## config.mk

```make
export PLATFORM = asap7
export DESIGN_NAME = proc_trace_buf
export DESIGN_NICKNAME = d
export VERILOG_FILES = /design/src/rtl/proc_trace_buf.sv
export SDC_FILE = /design/constraint.sdc
export NUM_CORES = 1
export LEC_CHECK = 0
export BUFFER_PORTS_ARGS = -buffer_cell BUFx2_ASAP7_75t_R
export CAP_MARGIN = 40
export CORE_ASPECT_RATIO = 1.75
export CORE_MARGIN = 1.5
export CORE_UTILIZATION = 45
export CORNER = BC
export DETAILED_ROUTE_END_ITERATION = 7
export HOLD_SLACK_MARGIN = 5.0
export PLACE_DENSITY = 0.63
export SLEW_MARGIN = 20
export SYNTH_ARGS = -nofsm -noshare
export SYNTH_HDL_FRONTEND = slang
export SYNTH_SLANG_ARGS = --single-unit
export TNS_END_PERCENT = 20
```

## constraint.sdc

```tcl
# times in ps, capacitances in fF
create_clock -name clk -period 330 [get_ports clk]
set_input_delay 66 -clock clk [delete_from_list [all_inputs] [get_ports clk]]
set_output_delay 66 -clock clk [all_outputs]
set_load 2 [all_outputs]
```

## src/rtl/proc_trace_buf.sv

```systemverilog
// Hardware trace buffer for the proc core: stamps qualifying op_code/alu_out cycles
// into a circular FIFO and drains them on a valid/ready port, counting lost samples.
module proc_trace_buf #(
  parameter int                      OPCODE_WIDTH = 5,
  parameter int                      VALUE_WIDTH  = 8,
  parameter int                      DEPTH        = 16,
  parameter int                      SEQ_WIDTH    = 16,
  parameter int                      DROP_WIDTH   = 8,
  parameter bit                      FILTER_NOP   = 1'b1,
  parameter logic [OPCODE_WIDTH-1:0] NOP_CODE     = '0
) (
  input  logic                       clk,
  input  logic                       rst,
  input  logic                       trace_en,
  input  logic                       clr,
  input  logic [OPCODE_WIDTH-1:0]    op_code,
  input  logic [VALUE_WIDTH-1:0]     alu_out,
  output logic                       out_valid,
  input  logic                       out_ready,
  output logic [SEQ_WIDTH-1:0]       out_seq,
  output logic [OPCODE_WIDTH-1:0]    out_op,
  output logic [VALUE_WIDTH-1:0]     out_val,
  output logic [$clog2(DEPTH):0]     level,
  output logic                       overflow,
  output logic [DROP_WIDTH-1:0]      drop_cnt
);

  localparam int                PTR_W    = $clog2(DEPTH);
  localparam int                LVL_W    = PTR_W + 1;
  localparam logic [LVL_W-1:0]  FULL_LVL = LVL_W'(DEPTH);

  typedef struct packed {
    logic [SEQ_WIDTH-1:0]    seq;
    logic [OPCODE_WIDTH-1:0] op;
    logic [VALUE_WIDTH-1:0]  val;
  } entry_t;

  entry_t               mem [DEPTH];
  logic [PTR_W-1:0]     wptr;
  logic [PTR_W-1:0]     rptr;
  logic [SEQ_WIDTH-1:0] seq_cnt;
  logic [LVL_W-1:0]     level_nxt;
  logic                 flush;
  logic                 qualify;
  logic                 full;
  logic                 pop;
  logic                 push;
  logic                 drop;

  // Sample qualification and FIFO handshake decode.
  always_comb begin
    // NOTE: every always_comb output gets a default first so no path can infer a latch.
    flush   = rst | clr;
    qualify = trace_en & ~(FILTER_NOP & (op_code == NOP_CODE));
    full    = (level == FULL_LVL);
    pop     = out_valid & out_ready;
    // A full FIFO still accepts a sample when the head leaves in the same cycle.
    push    = qualify & (~full | pop);
    drop    = qualify & full & ~pop;
  end

  always_comb begin
    level_nxt = level;
    unique case ({push, pop})
      2'b10:   level_nxt = level + LVL_W'(1);
      2'b01:   level_nxt = level - LVL_W'(1);
      default: level_nxt = level;
    endcase
  end

  // Control state: pointers, occupancy, stamp counter and drop accounting.
  always_ff @(posedge clk) begin
    // NOTE: sequential state uses non-blocking assignments so every flop samples pre-edge values.
    if (flush) begin
      wptr      <= '0;
      rptr      <= '0;
      level     <= '0;
      out_valid <= 1'b0;
      seq_cnt   <= '0;
      overflow  <= 1'b0;
      drop_cnt  <= '0;
    end else begin
      if (push) wptr <= wptr + PTR_W'(1);
      if (pop)  rptr <= rptr + PTR_W'(1);
      level     <= level_nxt;
      out_valid <= (level_nxt != '0);
      // Stamps advance on drops too, so gaps in out_seq reveal lost entries.
      if (qualify) seq_cnt <= seq_cnt + SEQ_WIDTH'(1);
      if (drop) begin
        overflow <= 1'b1;
        if (~&drop_cnt) drop_cnt <= drop_cnt + DROP_WIDTH'(1);
      end
    end
  end

  // Entry storage.
  always_ff @(posedge clk) begin
    // NOTE: the array is deliberately not reset; pointers and level alone define validity.
    if (push && !flush) begin
      mem[wptr] <= '{seq: seq_cnt, op: op_code, val: alu_out};
    end
  end

  // Head is read straight from registered storage, and forced to zero when empty.
  always_comb begin
    out_seq = '0;
    out_op  = '0;
    out_val = '0;
    if (out_valid) begin
      out_seq = mem[rptr].seq;
      out_op  = mem[rptr].op;
      out_val = mem[rptr].val;
    end
  end

endmodule
```

==> impl_metrics.json, run 1 <==
{
  "cts_root_buf": "BUFx8",
  "cts-htree-levels": 1,
  "setup.worst_path.class": "reg -> out",
  "cp.required_ps": 264,
  "hp-start": "out_ready",
  "cpPeakStageDelay_ps": 59,
  "cts_hold_buf": 0,
  "vdd_ir_drop_max_v": 0.00735,
  "finalPower_mw": 4.69,
  "worst_pin_slew_ps": 152,
  "track_usage": 0.109,
  "fin_skew_ps": 8.34,
  "n_fill_cell": 3848,
  "rows": 136,
  "grt_setup_unrepaired": "yes",
  "first_global_vias": 21561,
  "vias_per_cell": 7.92,
  "routed_wl_um": 8990,
  "report.final.slew_viol_count": 0,
  "dr_total_vias": 24356,
  "critical_path_arrival_ps": 313,
  "relSlewSlack": 0.525,
  "synth_nets": 2789,
  "place.gp.congestion": 0.576,
  "grt_max_degree": 47,
  "dp_slack_ps": 9.66,
  "powerDensity_mw_per_mm2": 12300,
  "finalWorstSetupSlack_ps": -49.2,
  "ant_nets": 0,
  "tritoncts": "built",
  "drt-pass1-iter-count": 4,
  "wl_m3_um": 5000,
  "max_freq_mhz": 2640,
  "dieWidth_um": 24.1,
  "drive_above_1_share": 0.374,
  "leakage_nw": 302,
  "drc": 0,
  "wl_m4_um": 704,
  "io_buffers": 61,
  "min_path_type": "in -> reg",
  "final_cells": 3077,
  "synth_area_sq_um": 352,
  "status": "finished, violations left",
  "clk_pin_slew_ps": 17,
  "synth-seq-cells": 507,
  "antenna_cells": 0,
  "worst_setup_path_end_kind": "output pin",
  "slowest_stage": "DFFHQNx3",
  "place_inst": 2983,
  "reg2reg_from": "level[3]$_SDFF_PP0_",
  "cts_buffers": 24,
  "clock_latency_ps": 75,
  "core_area_sq_um": 775,
  "initial_core_util": 0.454,
  "wl_per_cell_um": 2.92,
  "setup_viol": 29,
  "synth_seq_area_share": 0.420,
  "grt_pass1_wl_um": 13100,
  "grt-ovfl-total": 0,
  "start_kind": "register",
  "hold_violations": 0,
  "yosys_warnings": 1,
  "path_max_fanout": 17,
  "cts_sinks": 507,
  "m2Wirelength_um": 3130,
  "syn2layout_area_growth_pct": 8.07,
  "nets": 2808,
  "max-clock-path-buffers": 3,
  "syn_area_per_cell_sq_um": 0.127,
  "hpwl_um": 5690,
  "crit_buf_inv": 3,
  "initialDrtViolationCount": 578,
  "synthCells": 2770,
  "critical-path-top-delay-family": "compound AO/OA/AOI/OAI gates",
  "dieArea_sq_um": 965,
  "worstPathCellList": "BUFx6f -> BUFx16f -> OA211x2 -> OR3x1 -> OA211x2 -> OA21x2 -> BUFx3",
  "min_period_over_period": 1.15,
  "cap_violations": 0,
  "path_common_cell": "OA211x2",
  "die_h_um": 40.0,
  "failed_checks": "negative setup slack",
  "ios": 62,
  "synthDistinctLibCells": 32,
  "period_needed_ps": 379
}
final timing paths:
path / endpoint / slack [ps] / cells after the start
max: out_seq[2] / -49 / 7
min: register / 21 / 4
max reg2reg: mem[15][24]$_DFFE_PP_ / 29 / 8
min reg2reg: mem[2][19]$_DFFE_PP_ / 36 / 1
layer usage:
metal	GRT usage	vias to the layer above	part of all wire
M7	0	-	0
M6	0	0	0
M5	0.0163	0	0.017
M4	0.0129	103	0.078
M3	0.256	1296	0.56
M2	0.234	13786	0.35
M1	-	9171	-
metrics by stage:
step	instance area, sq um	hold slack (ps)	utilization	TNS [ps]
floorplan	352	34.6	-	0
global placement	359	35.4	0.463	0
detailed placement	359	35.9	0.463	0
CTS	379	18.0	0.489	-1200
global route	380	18.8	0.490	-1520
finish	380	21.4	0.490	-1245
worst register-to-register path: stages (launching register included):
cell	delay [ps]
DFFHQNx1	57
AND4x2	36
OA211x2	29
NOR3x1	35
BUFx3	25
AND4x1	19
BUFx6f	19
NAND2x1	49
OA21x2	18
synth_stat cells:
cell type | instances | area, sq um
NOR3x1 | 3 | 0.481
BUFx4f | 6 | 0.700
FAx1 | 1 | 0.204
AND2x2 | 323 | 28.3
AND5x2 | 2 | 0.583
BUFx2 | 206 | 15.0
AO32x1 | 1 | 0.117
AND5x1 | 8 | 0.933
XOR2x2 | 8 | 1.28
INVx2 | 2 | 0.117
AOI21x1 | 183 | 21.3
AND3x1 | 54 | 4.72
OR5x1 | 4 | 0.467
INVx1 | 229 | 10.0
OR3x2 | 3 | 0.306
DFFHQNx1 | 507 | 148
BUFx6f | 7 | 1.02
OA211x2 | 239 | 27.9
AND4x2 | 1 | 0.117
AO21x1 | 186 | 16.3
OA21x2 | 158 | 16.1
OAI22x1 | 1 | 0.146
BUFx3 | 33 | 2.89
NAND2x1 | 348 | 30.4
OR2x2 | 6 | 0.525
AO21x2 | 3 | 0.306
XNOR2x2 | 9 | 1.44
AND4x1 | 6 | 0.612
OR3x1 | 118 | 10.3
OR4x1 | 4 | 0.408
OAI21x1 | 39 | 4.55
NOR2x1 | 72 | 6.30
logic make-up (layout without fill, tap and decap cells):
family | after synthesis | count (layout) | share of synthesized area
and+or+nand+nor | 952 | 952 | 0.240
AOI/OAI and AO/OA | 810 | 810 | 0.247
DFF | 507 | 507 | 0.420
buffers and inverters | 483 | 518 | 0.0846
xor gates and xnor gates | 17 | 17 | 0.00775
adders and majority gates | 1 | 1 | 0.000580
layout by cell type, fill, tap and decap left out, drive strengths merged, types with 8 or more instances in the layout:
master  netlist  routed
XOR2          8       8
AND5         10      10
OA21        158     158
OR3         121     121
OAI21        39      39
OA211       239     239
NOR2         72      72
AO21        189     189
AOI21       183     183
NAND2       348     348
AND2        323     323
BUF         252     283
XNOR2         9       9
DFFHQN      507     507
AND3         54      54
INV         231     235
flip-flops by register name, summed over array words and instances, names as in the netlist, named ones only:
signal and cells:
wptr 4, seq_cnt 16, level 5, mem 464, rptr 4, out_valid 1
overflow 1, drop_cnt 8
what timing repair did:
action / 4_1_cts / 5_1_grt
resized for setup: 135 / 11
gates cloned: 18 / 1
endpoints found under the setup margin: 29 / 29
setup buffers: 28 / 5
pin swaps: 12 / 15
power breakdown:
part | switching, mW | internal [mW] | total (mW) | leakage, nW
registers | 0.0726 | 2.46 | 2.54 | 72.0
clock network | 0.804 | 0.843 | 1.65 | 9.94
logic | 0.209 | 0.299 | 0.507 | 220
total | 1.09 | 3.61 | 4.69 | 302
final cells by class:
cell class                      count  area [sq um]  share of cell area
Clock buffer                       38          9.87              0.0260
Clock inverter                      4         0.321            0.000844
Inverter                          231          10.2              0.0268
Multi-Input combinational cell   1780           174               0.459
Sequential cell                   507           148               0.389
Tap cell                          272          7.93              0.0209
Timing Repair Buffer              245          29.6              0.0778
Power figures use the tool's default switching activity.
==> run 2, diff against run 1 <==
--- a/config.mk
+++ b/config.mk
@@ -13,4 +13,5 @@
 export CORNER = BC
 export DETAILED_ROUTE_END_ITERATION = 7
+export GPL_ROUTABILITY_DRIVEN = 0
 export HOLD_SLACK_MARGIN = 5.0
 export PLACE_DENSITY = 0.63
==> constraint.sdc (replaced) <==
# times in ps, capacitances in fF
create_clock -name clk -period 330 [get_ports clk]
set_input_delay 16.5 -clock clk [delete_from_list [all_inputs] [get_ports clk]]
set_output_delay 16.5 -clock clk [all_outputs]
set_load 2 [all_outputs]
==> impl_metrics.json, run 2 (synthesis gave the netlist of run 1 again) <==
{
  "track_usage": 0.102,
  "dieArea_sq_um": 965,
  "routed_wl_um": 8680,
  "initial_core_util": 0.454,
  "ant_nets": 0,
  "relSlewSlack": 0.558,
  "critical_path_arrival_ps": 316,
  "grt-ovfl-total": 0,
  "report.final.slew_viol_count": 0,
  "largest_reg_flops": 464,
  "dp_slack_ps": 25.6,
  "m2Wirelength_um": 3050,
  "worstSetupEndpoint": "out_op[2]",
  "antenna_cells": 0,
  "finalWorstSetupSlack_ps": -2.05,
  "top_layer": "M5",
  "drc": 0,
  "status": "finished, violations left",
  "vdd_ir_drop_max_v": 0.00773,
  "top_regs": "mem: 464 flops, seq_cnt: 16 flops, drop_cnt: 8 flops",
  "drt-pass1-iter-count": 4,
  "start_kind": "register",
  "syn2layout_area_growth_pct": 7.27,
  "cts_root_buf": "BUFx8",
  "grt_pass1_wl_um": 12500,
  "seqCellArea_sq_um": 148,
  "period_needed_ps": 332,
  "p_switching_mw": 1.11,
  "setup_viol": 3,
  "setup.worst_path.class": "reg -> out",
  "worst_pin_slew_ps": 142,
  "cts-htree-levels": 1,
  "hold_violations": 0,
  "wl_per_cell_um": 2.82,
  "rows": 136,
  "p_comb_frac": 0.107,
  "min_period_over_period": 1.01,
  "intPower_mw": 3.63,
  "vias_per_cell": 7.81,
  "tritoncts": "built",
  "cts_sinks": 507,
  "die_h_um": 40.0,
  "leakage_nw": 291,
  "regToRegSetupSlack_ps": 25,
  "wl_m3_um": 4840,
  "cap_violations": 0,
  "worst_setup_path_end_kind": "output pin",
  "cts_buffers": 25,
  "grt_setup_unrepaired": "yes",
  "max_freq_mhz": 3010,
  "cp.required_ps": 314,
  "core_area_sq_um": 775,
  "clk_pin_slew_ps": 16,
  "holdWs_ps": 10.5,
  "r2r_cells": 6,
  "hpwl_um": 5380,
  "grt_max_degree": 66,
  "io_buffers": 61,
  "multi_input_area_sq_um": 174,
  "min_path_type": "in -> reg",
  "ios": 62,
  "wl_m4_um": 679,
  "failed_checks": "negative setup slack",
  "switching_share": 0.235,
  "rr_endpoint": "mem[5][19]$_DFFE_PP_",
  "fin_skew_ps": 8.14,
  "nets": 2810,
  "regMostFlops": "mem",
  "first_global_vias": 21898,
  "p_clk_frac": 0.358,
  "max-clock-path-buffers": 3,
  "powerDensity_mw_per_mm2": 12600,
  "reg2reg_from": "level[3]$_SDFF_PP0_",
  "mostFrequentLayoutCell": "DFFHQNx1",
  "drive_above_1_share": 0.374,
  "dr_total_vias": 24044,
  "path_max_fanout": 39,
  "dieWidth_um": 24.1,
  "final_cell_mix": "DFFHQNx1 (504), NAND2x1 (347), AND2x2 (323), OA211x2 (239), INVx1 (228)",
  "clock_latency_ps": 77,
  "initialDrtViolationCount": 373,
  "n_fill_cell": 3872,
  "seqPwrFrac": 0.535
}
[run 2: cell types whose count changed in the layout (fill, tap and decap cells not counted), sizes merged]
cell | previous run | this run
CKINVDC | 0 | 1
INV | 235 | 236
[run 2: worst max-delay path, cell delays in order (launching register included)]
cell	delay, ps
DFFHQNx3	61
BUFx6f	23
BUFx12f	18
OA211x2	36
OR3x1	20
OA211x2	27
OA21x2	19
BUFx6f	13
[run 2: power by group through the flow]
| stage | logic, mW | clock network, mW | registers (mW) |
|---|---|---|---|
| finish | 0.510 | 1.70 | 2.54 |
| global placement | 0.466 | 0 | 2.62 |
| global route | 0.531 | 1.76 | 2.54 |
| detailed placement | 0.472 | 0 | 2.62 |
| CTS | 0.492 | 1.71 | 2.54 |
| floorplan | 0.413 | 0 | 2.61 |
[run 2: what timing repair did]
action	4_1_cts	5_1_grt
endpoints found under the hold margin	232	0
hold buffers	69	0
endpoints found under the setup margin	28	29
pin swaps	2	17
setup buffers	4	11
gates resized for setup	15	91
cloned	0	14
[run 2: area by class of cell]
cell class	count	area share
clock buffers	37	0.0262
clock inverters	6	0.00236
inverters	231	0.0270
multi-input cells	1780	0.462
flip-flops and latches	507	0.392
well taps	272	0.0210
repair buffers	246	0.0697
[run 2: layer usage]
layer  up-vias  track usage
M1        9175            -
M2       13620        0.219
M3        1175        0.242
M4          74       0.0127
M5           0       0.0128
M6           0            0
M7           -            0
[run 2: metrics by stage]
stage                     total power, mW   util  cells  setup TNS [ps]  area, sq um
after floorplan                      3.03      -   2770               0          352
after CTS                            4.74  0.478   3054           -16.2          371
after detailed placement             3.09  0.456   2938               0          354
after global placement               3.09  0.456   2937               0          354
after global routing                 4.83  0.487   3079            -146          377
final                                4.74  0.487   3079           -5.79          377
[run 2: worst min path at each step]
stage	start	cells past startpoint	end	slack, ps
floorplan	op_code[2]	1	mem[13][10]$_DFFE_PP_	20
global placement	mem[2][13]$_DFFE_PP_	1	mem[2][13]$_DFFE_PP_	36
detailed placement	mem[2][20]$_DFFE_PP_	1	mem[2][20]$_DFFE_PP_	36
CTS	out_ready	7	rptr[2]$_SDFFE_PP0P_	5
global route	op_code[1]	6	mem[15][9]$_DFFE_PP_	5
finish	out_ready	7	register	10
==> run 3, diff against run 2 <==
- CELL_PAD_IN_SITES_DETAIL_PLACEMENT: default -> 1
- CELL_PAD_IN_SITES_GLOBAL_PLACEMENT: default -> 2
- CORE_UTILIZATION: 45 -> 38
- PLACE_DENSITY: 0.63 -> 0.78
- clock period: 330 -> 290 ps (I/O delays scaled with it)
==> impl_metrics.json, run 3 (synthesis gave the netlist of run 1 again) <==
{
  "status": "finished, violations left",
  "failed_checks": "negative setup slack",
  "setup_viol": 29,
  "routed_wl_um": 9260,
  "worst_setup_path_end_kind": "output pin",
  "nets": 2831,
  "cap_violations": 0,
  "finalWorstSetupSlack_ps": -45.5,
  "grt-ovfl-total": 0,
  "slowest_stage": "DFFHQNx3",
  "die_h_um": 43.2,
  "period_needed_ps": 336,
  "initialDrtViolationCount": 386,
  "cts_sinks": 507,
  "report.final.slew_viol_count": 0,
  "io_buffers": 61,
  "ant_nets": 0,
  "powerDensity_mw_per_mm2": 14200,
  "finalSetupTns_ps": -1030,
  "ios": 62,
  "dpl_cell_area_sq_um": 358,
  "clk_pin_slew_ps": 17,
  "core_area_sq_um": 917,
  "start_kind": "register",
  "drt-pass1-iter-count": 4,
  "max-clock-path-buffers": 3,
  "regMostFlops": "mem",
  "min_period_over_period": 1.16,
  "finalPower_mw": 5.37,
  "worst_pin_slew_ps": 133,
  "crit_buf_inv": 3,
  "tritoncts": "built",
  "antenna_cells": 0,
  "dieArea_sq_mm": 0.00112,
  "worstPathCellList": "BUFx6f -> BUFx10 -> OA211x2 -> OR3x1 -> AND3x1 -> OA21x2 -> BUFx2",
  "wl_per_cell_um": 2.96,
  "cpPeakStageDelay_ps": 55,
  "critical_path_arrival_ps": 321,
  "final_area_sq_um": 379,
  "cts_buffers": 25,
  "dp_slack_ps": 11.6,
  "dr_total_vias": 24474,
  "vdd_ir_drop_max_v": 0.00485,
  "path_max_fanout": 39,
  "track_usage": 0.0965,
  "hold_violations": 0,
  "top_regs": "mem: 464 flops, seq_cnt: 16 flops, drop_cnt: 8 flops",
  "final_cell_mix": "DFFHQNx1 (504), NAND2x1 (342), AND2x2 (321), OA211x2 (239), INVx1 (228)",
  "drc": 0,
  "drive_above_1_share": 0.381,
  "grt_setup_unrepaired": "yes",
  "initial_core_util": 0.384,
  "cp.required_ps": 276,
  "rows": 148,
  "cts-htree-levels": 1,
  "setup.worst_path.class": "reg -> out",
  "mostFrequentLayoutCell": "DFFHQNx1",
  "grt_max_degree": 60,
  "syn2layout_area_growth_pct": 7.64,
  "critical-path-top-delay-family": "buffers and inverters",
  "grt_pass1_wl_um": 13500,
  "max_freq_mhz": 2980,
  "first_global_vias": 23096,
  "vias_per_cell": 7.83,
  "largest_reg_flops": 464,
  "leakage_nw": 289,
  "clock_latency_ps": 78,
  "min_path_type": "in -> reg",
  "fin_skew_ps": 9.82,
  "relSlewSlack": 0.585,
  "dieWidth_um": 26.0,
  "cts_root_buf": "BUFx8",
  "hpwl_um": 6030
}
-- run 3: changes by cell type in the layout (fill, tap and decap cells not counted), moves of 4 or more --
cell	before	now
NAND2x1	347	342
NAND2x2	1	6
BUFx12f	18	10
BUFx4f	9	3
BUFx3	67	79
BUFx2	119	132
INVx3	2	6
BUFx6f	33	44
-- run 3: layer usage --
metal / GRT usage / wire length [um] / vias to the layer above
M1: - / - / 9220
M2: 0.207 / 3510 / 14298
M3: 0.227 / 5070 / 870
M4: 0.0111 / 520 / 86
M5: 0.0152 / 158 / 0
M6: 0 / 0 / 0
M7: 0 / 0 / -
-- run 3: power by group --
group | switching (mW) | internal (mW) | total [mW]
sequential | 0.0800 | 2.80 | 2.88
clock | 0.964 | 0.931 | 1.89
combinational | 0.246 | 0.341 | 0.588
total | 1.29 | 4.08 | 5.37
-- run 3: per-stage QoR --
stage	instances	hold slack (ps)	utilization
finish	3127	8.12	0.413
global route	3127	5.69	0.413
CTS	3118	5.31	0.410
detailed placement	2997	35.8	0.391
global placement	2997	35.5	0.391
floorplan	2770	18.1	-
-- run 3: repair_timing --
item,CTS,global route
hold buffers,75,0
gates cloned,0,4
pin swaps,2,25
resized for setup,30,37
endpoints found under the setup margin,29,30
setup buffers,1,5
endpoints found under the hold margin,236,0
-- run 3: area by class of cell --
type	count	area [sq um]
multi-input cells	1780	175
flip-flops and latches	507	148
repair buffers	267	26.5
inverters	231	10.2
clock buffers	36	9.36
well taps	296	8.63
fillers	5415	538
clock inverters	10	1.41
-- run 3: worst paths after layout --
kind	from	end	slack, ps	cells past startpoint
max	register	out_op[0]	-46	7
max reg2reg	level[1]$_SDFF_PP0_	mem[2][22]$_DFFE_PP_	8	7
min reg2reg	mem[2][13]$_DFFE_PP_	mem[2][13]$_DFFE_PP_	36	1
min	alu_out[6]	mem[9][6]$_DFFE_PP_	8	5
-- run 3: tightest hold or removal path, stage by stage --
cell	delay, ps
BUFx2	11
BUFx2	13
BUFx2	13
BUFx2	24
AO21x1	21
